File: src/rtl/mmcm_rcfg_seq.sv
// Sequencer that sits in front of the MMCM DRP engine.
// On a request, it reads NWORDS 48-bit DRP words for the selected profile
// from a synchronous ROM and packs them into RCREG. It then runs the
// RCEN/RCRDY handshake with the engine and reports the outcome.
//
// Ports:
//   CLK, RST        clock, synchronous active-high reset
//   REQ, PROF_SEL   request strobe and profile index (accepted only in IDLE)
//   BUSY, DONE, ERR status: in progress, success pulse, sticky timeout
//   ROM_ADDR/EN     ROM read port, address = {profile, word index}
//   ROM_DATA        ROM read data, valid one cycle after ROM_EN
//   RCREG           packed DRP words, word w at [w*48 +: 48]
//   RCEN, RCRDY     reconfiguration enable / engine ready
module mmcm_rcfg_seq #(
    parameter int unsigned PROF_W = 3,
    parameter int unsigned NWORDS = 12,
    parameter int unsigned TO_W   = 20
) (
    input  logic                CLK,
    input  logic                RST,
    input  logic                REQ,
    input  logic [PROF_W-1:0]   PROF_SEL,
    output logic                BUSY,
    output logic                DONE,
    output logic                ERR,
    output logic [PROF_W+3:0]   ROM_ADDR,
    output logic                ROM_EN,
    input  logic [47:0]         ROM_DATA,
    output logic [575:0]        RCREG,
    output logic                RCEN,
    input  logic                RCRDY
);

    localparam int unsigned WORD_W = 48;
    localparam int unsigned SLOTS  = 12;
    localparam int unsigned RC_W   = SLOTS * WORD_W;
    localparam int unsigned ADDR_W = PROF_W + 4;
    localparam logic [3:0]      LAST_IDX = 4'(NWORDS - 1);
    // Exiting when the count is one short of all-ones yields 2**TO_W-1 wait cycles.
    localparam logic [TO_W-1:0] TO_LAST  = {{(TO_W-1){1'b1}}, 1'b0};

    typedef enum logic [2:0] {
        S_IDLE,
        S_FETCH,
        S_ARM,
        S_KICK,
        S_WAIT_ACK,
        S_WAIT_DONE,
        S_FIN
    } state_t;

    state_t              state_q, state_nxt;
    logic [PROF_W-1:0]   prof_q, prof_nxt;
    logic [3:0]          widx_q, widx_nxt;
    logic [TO_W-1:0]     to_cnt_q, to_cnt_nxt;
    logic                err_q, err_nxt;
    logic                busy_q, busy_nxt;
    logic                done_q, done_nxt;
    logic                rcen_q, rcen_nxt;
    logic                rom_en_q, rom_en_nxt;
    logic [ADDR_W-1:0]   rom_addr_q, rom_addr_nxt;
    logic                cap_vld_q;
    logic [3:0]          cap_idx_q;
    logic [RC_W-1:0]     rcreg_q;
    logic                to_hit;
    logic                waiting;

    // Next-state and registered-output decode
    always_comb begin
        state_nxt    = state_q;
        prof_nxt     = prof_q;
        widx_nxt     = widx_q;
        err_nxt      = err_q;
        to_hit       = (to_cnt_q == TO_LAST);
        waiting      = 1'b0;

        case (state_q)
            S_IDLE: begin
                if (REQ) begin
                    prof_nxt  = PROF_SEL;
                    err_nxt   = 1'b0;
                    widx_nxt  = 4'd0;
                    state_nxt = S_FETCH;
                end
            end
            S_FETCH: begin
                if (widx_q == LAST_IDX) begin
                    state_nxt = S_ARM;
                end else begin
                    widx_nxt = widx_q + 4'd1;
                end
            end
            S_ARM: begin
                waiting = 1'b1;
                if (RCRDY) begin
                    state_nxt = S_KICK;
                end else if (to_hit) begin
                    err_nxt   = 1'b1;
                    state_nxt = S_IDLE;
                end
            end
            S_KICK: begin
                state_nxt = S_WAIT_ACK;
            end
            S_WAIT_ACK: begin
                waiting = 1'b1;
                if (!RCRDY) begin
                    state_nxt = S_WAIT_DONE;
                end else if (to_hit) begin
                    err_nxt   = 1'b1;
                    state_nxt = S_IDLE;
                end
            end
            S_WAIT_DONE: begin
                waiting = 1'b1;
                if (RCRDY) begin
                    state_nxt = S_FIN;
                end else if (to_hit) begin
                    err_nxt   = 1'b1;
                    state_nxt = S_IDLE;
                end
            end
            S_FIN: begin
                state_nxt = S_IDLE;
            end
            default: begin
                state_nxt = S_IDLE;
            end
        endcase

        // Counter restarts on every state change and only runs while waiting
        if (state_nxt != state_q || !waiting) begin
            to_cnt_nxt = '0;
        end else begin
            to_cnt_nxt = to_cnt_q + TO_W'(1);
        end

        busy_nxt     = state_nxt inside {S_FETCH, S_ARM, S_KICK, S_WAIT_ACK, S_WAIT_DONE};
        done_nxt     = (state_nxt == S_FIN);
        rcen_nxt     = (state_nxt == S_KICK);
        rom_en_nxt   = (state_nxt == S_FETCH);
        rom_addr_nxt = rom_en_nxt ? {prof_nxt, widx_nxt} : rom_addr_q;
    end

    // State, status and ROM capture registers
    always_ff @(posedge CLK) begin
        if (RST) begin
            state_q    <= S_IDLE;
            prof_q     <= '0;
            widx_q     <= '0;
            to_cnt_q   <= '0;
            err_q      <= 1'b0;
            busy_q     <= 1'b0;
            done_q     <= 1'b0;
            rcen_q     <= 1'b0;
            rom_en_q   <= 1'b0;
            rom_addr_q <= '0;
            cap_vld_q  <= 1'b0;
            cap_idx_q  <= '0;
            rcreg_q    <= '0;
        end else begin
            state_q    <= state_nxt;
            prof_q     <= prof_nxt;
            widx_q     <= widx_nxt;
            to_cnt_q   <= to_cnt_nxt;
            err_q      <= err_nxt;
            busy_q     <= busy_nxt;
            done_q     <= done_nxt;
            rcen_q     <= rcen_nxt;
            rom_en_q   <= rom_en_nxt;
            rom_addr_q <= rom_addr_nxt;
            // ROM data lands one cycle after the read, so track which slot it belongs to
            cap_vld_q  <= rom_en_q;
            cap_idx_q  <= rom_addr_q[3:0];
            for (int unsigned w = 0; w < SLOTS; w++) begin
                if (w < NWORDS && cap_vld_q && cap_idx_q == 4'(w)) begin
                    rcreg_q[w*WORD_W +: WORD_W] <= ROM_DATA;
                end
            end
        end
    end

    assign BUSY     = busy_q;
    assign DONE     = done_q;
    assign ERR      = err_q;
    assign ROM_EN   = rom_en_q;
    assign ROM_ADDR = rom_addr_q;
    assign RCREG    = rcreg_q;
    // Masked by RST so the engine never sees an enable during a reset cycle
    assign RCEN     = rcen_q & ~RST;

endmodule
File: config.mk
export PLATFORM = asap7
export DESIGN_NAME = mmcm_rcfg_seq
export DESIGN_NICKNAME = d
export VERILOG_FILES = /design/src/rtl/mmcm_rcfg_seq.sv
export SDC_FILE = /design/constraint.sdc
export NUM_CORES = 1
export LEC_CHECK = 0
export BUFFER_PORTS_ARGS = -buffer_cell BUFx2_ASAP7_75t_R
export CAP_MARGIN = 30
export CORE_AREA = 0.8 0.8 26.7 26.9
export CORNER = TC
export CTS_BUF_LIST = BUFx16f_ASAP7_75t_R
export DETAILED_ROUTE_END_ITERATION = 10
export DIE_AREA = 0 0 27.5 27.7
export PLACE_DENSITY = 0.81
export SLEW_MARGIN = 20
export SYNTH_ARGS = -nofsm -noshare
export SYNTH_HDL_FRONTEND = slang
export SYNTH_SLANG_ARGS = --single-unit
File: constraint.sdc
# times in ps, capacitances in fF
create_clock -name CLK -period 385 [get_ports CLK]
set_clock_uncertainty 10 [all_clocks]
set_input_delay 77 -clock CLK [delete_from_list [all_inputs] [get_ports CLK]]
set_output_delay 77 -clock CLK [all_outputs]
set_load 3 [all_outputs]
[Word level (Yosys, flattened, before mapping)]
Cells that the tools add are included.
Word-level totals
  flip-flop bits (word level): 623
  output and inout port bits: 588
  word-level logic and storage cells: 96
Operators by class
  add/sub/neg operators: 2
  equality and inequality tests: 28
  muxes and demuxes: 18
  bitwise gates (word level): 2
  reductions and logical operators: 22
Operators with widths (count)
  $mux W3: 8
  $add A20 B1 Y20 const B: 1
  $eq A20 B20 Y1 const B: 1
  $eq A4 B4 Y1 const B: 5
  $pmux W3 S6: 1
  $eq A4 B3 Y1 const B: 4
  $eq A3 B3 Y1 const B: 5
  $eq A3 B2 Y1 const B: 4
  $logic_and A1 B1 Y1: 12
  $eq A4 B2 Y1 const B: 2
  $mux W4: 2
  $pmux W4 S2: 1
  $eq A3 B1 Y1 const B: 2
  $ne A2 B2 Y1 const B: 3
  $mux W1: 5
  $reduce_bool A5 Y1: 1
  $add A4 B1 Y4 const B: 1
  $eq A4 B1 Y1 const B: 1
  $logic_not A4 Y1: 1
  $reduce_and A4 Y1: 1
  $reduce_or A2 Y1: 2
  $logic_not A3 Y1: 1
  $ne A3 B3 Y1: 1
  $pmux W1 S3: 1
  6 further kinds: 6

[Depth between registers and ports, before layout]
  word-level depth: 7
  mapped depth: 7
  depth with buffers taken out: 5

[Least setup slack after synthesis]
No wires, ideal clock.
  path kind: in2reg
  from: in RCRDY
  to: reg to_cnt_q[10]
  setup time: 20.5 ps
  arrival time: 277.4 ps
  slack: 77.1 ps
  stages on the path: 7
  buffers on the path: 2
  cells stage by stage: BUFx3 -> XOR2x2 -> OR4x1 -> OA22x2 -> AND3x1 -> BUFx3 -> AND4x2
Between the ends
  cells in the longest elaborated chain, start to end: 5
RTL lines
  start, declared: line 31  | input logic RCRDY
  $mux W3, on equally long branches: line 116, 107, 95
  $pmux W3 S6 (*): line 77  | case (state_q)
  $ne A3 B3 Y1 (*): line 132  | if (state_nxt != state_q || !waiting) begin
  $logic_or A1 B1 Y1 (*): line 132
  $reduce_or A2 Y1 (no source line) (*)
  end signal, assigned: line 165  | to_cnt_q <= to_cnt_nxt;
  end, declared: line 55  | logic [TO_W-1:0] to_cnt_q, to_cnt_nxt;
Mark *: on every way between the ends. The rest lies on a longest branch, timed or not.
A chain may end at the register's enable or synchronous reset.

[Worst setup path in the final report]
  from: reg cap_vld_q
  to: reg rcreg_q[241], in the netlist RCREG[241]
Between the ends
  cells in the longest elaborated chain, start to end: 1
RTL lines
  start, declared: line 62  | logic cap_vld_q;
  start signal, assigned: line 173  | cap_vld_q <= rom_en_q;
  $logic_and A1 B1 Y1: line 176  | if (w < NWORDS && cap_vld_q && cap_idx_q == 4'(w)) begin
  end signal, assigned: line 160  | rcreg_q <= '0;
  end signal, assigned by index: line 177  | rcreg_q[w*WORD_W +: WORD_W] <= ROM_DATA;
  end, declared: line 64  | logic [RC_W-1:0] rcreg_q;
No other way between the ends.

==> results.tsv <==
stage	metric	value	unit
status	outcome	complete, no violations	
die	FP Rows	96	
synth	register area share after synthesis	49.7	%
grt	total grt overflow	0	
pwr	worst-case vdd ir drop	5.11	mV
synth	dominant cells by area after synthesis	DFFHQNx1, OA211x2, NAND2x1	
synth	Yosys reg bits	623	
synth	syn_nets	2885	
timing	fin worst setup slack	0.649	ps
layout	Layout area overhead	14.6	%
job	max_cap viols	0	
routing	top layer reached by signal wires	M6	
routing	drt pass-1 iters	6	
timing	Fin. Hold Viols	0	
clocking	Skew-Pair Late Insertion Delay	77	ps
clocking	clock buffer depth	3	
die	die area	762	µm²
timing	RSZ-0062 raised after global routing	no	
synth	Cell variety after synth	34	
grt	number of global-route vias before repair	24500	
layout	most frequent cells in the layout	BUFx2, DFFHQNx1, INVx1	
timing	FMAX	2.60	GHz
timing	post-route clock period utilization	99.8	%
routing	wire length on M4	1390	µm
grt	gr usage total	14.1	%
timing	Slew Viols, Final	0	
placement	gp weighted congestion	0.620	
layout	commonest non-fill, non-tap cell in the layout	BUFx2	
pwr	PwrDens	8340	nW/µm²
setup_path	Crit path required time	435	ps
synth	Yosys top cell by area	DFFHQNx1	
synth	Post-Syn Area	365	µm²
routing	routed wl M3	4220	µm
grt	first-pass GRT wire length	13800	µm
timing	Rel. slew slack	16.0	%
clocking	total CTS buffers	34	
die	Initial Utilization	54.5	%
setup_path	CP arrival	434	ps
synth	Mean Syn Cell Area	0.129	µm²
routing	wire per inst	2.62	µm
setup_path	CP Capture Type	flip-flop	
placement	HPWL after DPL	6610	µm
die	die height	27.7	µm
routing	WL M2	3340	µm
synth	Syn Inst Count	2830	
routing	initial drt markers	825	
die	I/O Pins	643	
timing	min cycle time layout	384	ps
setup_path	Startpoint Class	flip-flop	
setup_path	max incr delay on CP	78	ps
clocking	TritonCTS clock tree	built	
layout	nets@finish	3348	
synth	main flop type after synthesis	DFFHQNx1	
clocking	# H-tree levels	2	
routing	routed wire length	9320	µm
routing	drt via density	7.64	
setup_path	WP buf/inv	2	
worst_hold_path	HP Class	in2reg	
synth	ys async rst share	0	%
placement	Port-buffer cells	642	
synth	top-area cell type share of the netlist area	49.7	%
layout	share of layout cells above drive strength 1	41.7	%
grt	largest net degree at the start of global routing	136	
clocking	clk sinks	623	
die	total core area	670	µm²
routing	vias	27200	
setup_path	Crit-path slowest cell	DFFHQNx1	
layout	n_diodes	0	
setup_path	worst setup path category	reg2reg	
timing	worst-margin pin slew	269	ps
timing	Final setup viols	0	
setup_path	delay-heaviest family, CP	simple AND/OR/NAND/NOR gates	
pwr	P_leak	439	nW
routing	Antenna Nets Post-Route	0	
setup_path	crit-path cells	OR3x1, OR2x2, BUFx10, BUFx24, NAND2x1, OA211x2	
placement	pre-CTS setup slack	32.5	ps
routing	drc violations	0	
die	Die W	27.5	µm
synth	YS warnings	1	
timing	post-route setup TNS	0	ps
setup_path	worst-path maximum fanout	69	
clocking	Worst-path clk slew	17	ps
clocking	clock root buffer	BUFx16f	
kinds of logic after synthesis:
family / after synthesis / synth area share, %
compound gates: 619 / 19.8
xor+xnor: 11 / 0.483
simple gates: 713 / 17.4
buf+inv: 864 / 12.5
flops: 623 / 49.7
state kept, by name, indices dropped and copies added (netlist names):
name	count
ROM_EN	1
to_cnt_q	20
state_q	3
cap_vld_q	1
RCREG	576
ROM_ADDR	7
prof_q	3
DONE	1
cap_idx_q	4
rcen_q	1
BUSY	1
widx_q	4
ERR	1
routing by layer:
| layer | global-route usage (%) | vias up |
|---|---|---|
| M1 | - | 9935 |
| M2 | 33.9 | 14400 |
| M3 | 26.8 | 2432 |
| M4 | 5.48 | 433 |
| M5 | 3.03 | 8 |
| M6 | 0 | 0 |
| M7 | 0 | - |
synth_stat cells (2+ instances only):
| cell | n |
|---|---|
| DFFHQNx1 | 623 |
| AND3x2 | 2 |
| OR3x1 | 15 |
| AO31x2 | 2 |
| AOI211x1 | 2 |
| OA211x2 | 584 |
| NOR3x1 | 2 |
| OAI21x1 | 7 |
| AND4x2 | 10 |
| BUFx3 | 12 |
| AND4x1 | 4 |
| OA22x2 | 3 |
| AND2x2 | 10 |
| OR4x1 | 22 |
| NAND2x1 | 592 |
| AND5x1 | 8 |
| XOR2x2 | 10 |
| BUFx2 | 247 |
| AO32x1 | 2 |
| OA21x2 | 10 |
| INVx1 | 603 |
| NOR2x1 | 19 |
| OR2x2 | 11 |
| AND3x1 | 11 |
| OR5x1 | 6 |
| AO21x1 | 5 |
worst paths after layout:
| kind | start | to | slack (ps) | cells past startpoint |
|---|---|---|---|---|
| setup / recovery | cap_vld_q | RCREG[241] | 0.6 | 6 |
| hold / removal | RCRDY | rcen_q | 20 | 2 |
| hold reg to reg | ROM_ADDR[0] | cap_idx_q[0] | 39 | 1 |
| setup reg to reg | cap_vld_q | RCREG[241] | 0.6 | 6 |
report_power, final:
part | internal (W) | switching [W] | total (W)
Combinational | 0.0000634 | 0.000127 | 0.000190
Clock | 0.000665 | 0.000670 | 0.00134
Sequential | 0.00195 | 0.0000157 | 0.00196
what timing repair did:
action,4_1_cts,5_1_grt
hold buffers,0,0
setup endpoints to repair,0,7
resized for setup,0,0
setup buffers,0,1
metrics by stage:
stage / std cells / util [%] / hold WS [ps] / total power (W) / instance area, µm²
2_1_floorplan: 2830 / - / 43.2 / 0.00217 / 365
3_3_place_gp: 3495 / 60.4 / 45.1 / 0.00222 / 405
3_5_place_dp: 3495 / 60.4 / 46.3 / 0.00222 / 405
4_1_cts: 3553 / 62.3 / 12.4 / 0.00349 / 418
5_1_grt: 3556 / 62.5 / 14.8 / 0.00355 / 419
6_report: 3556 / 62.5 / 19.9 / 0.00349 / 419
final cells by class:
| class | count | area (µm²) |
|---|---|---|
| tap | 241 | 7.03 |
| clock inverter | 22 | 1.52 |
| clock buffer | 36 | 11.5 |
| inverter | 603 | 26.4 |
| sequential | 623 | 182 |
| timing repair buffer | 688 | 52.6 |
| multi-input combinational | 1343 | 138 |
| fill | 3203 | 252 |
No activity file was read; power rests on OpenSTA's default activity.
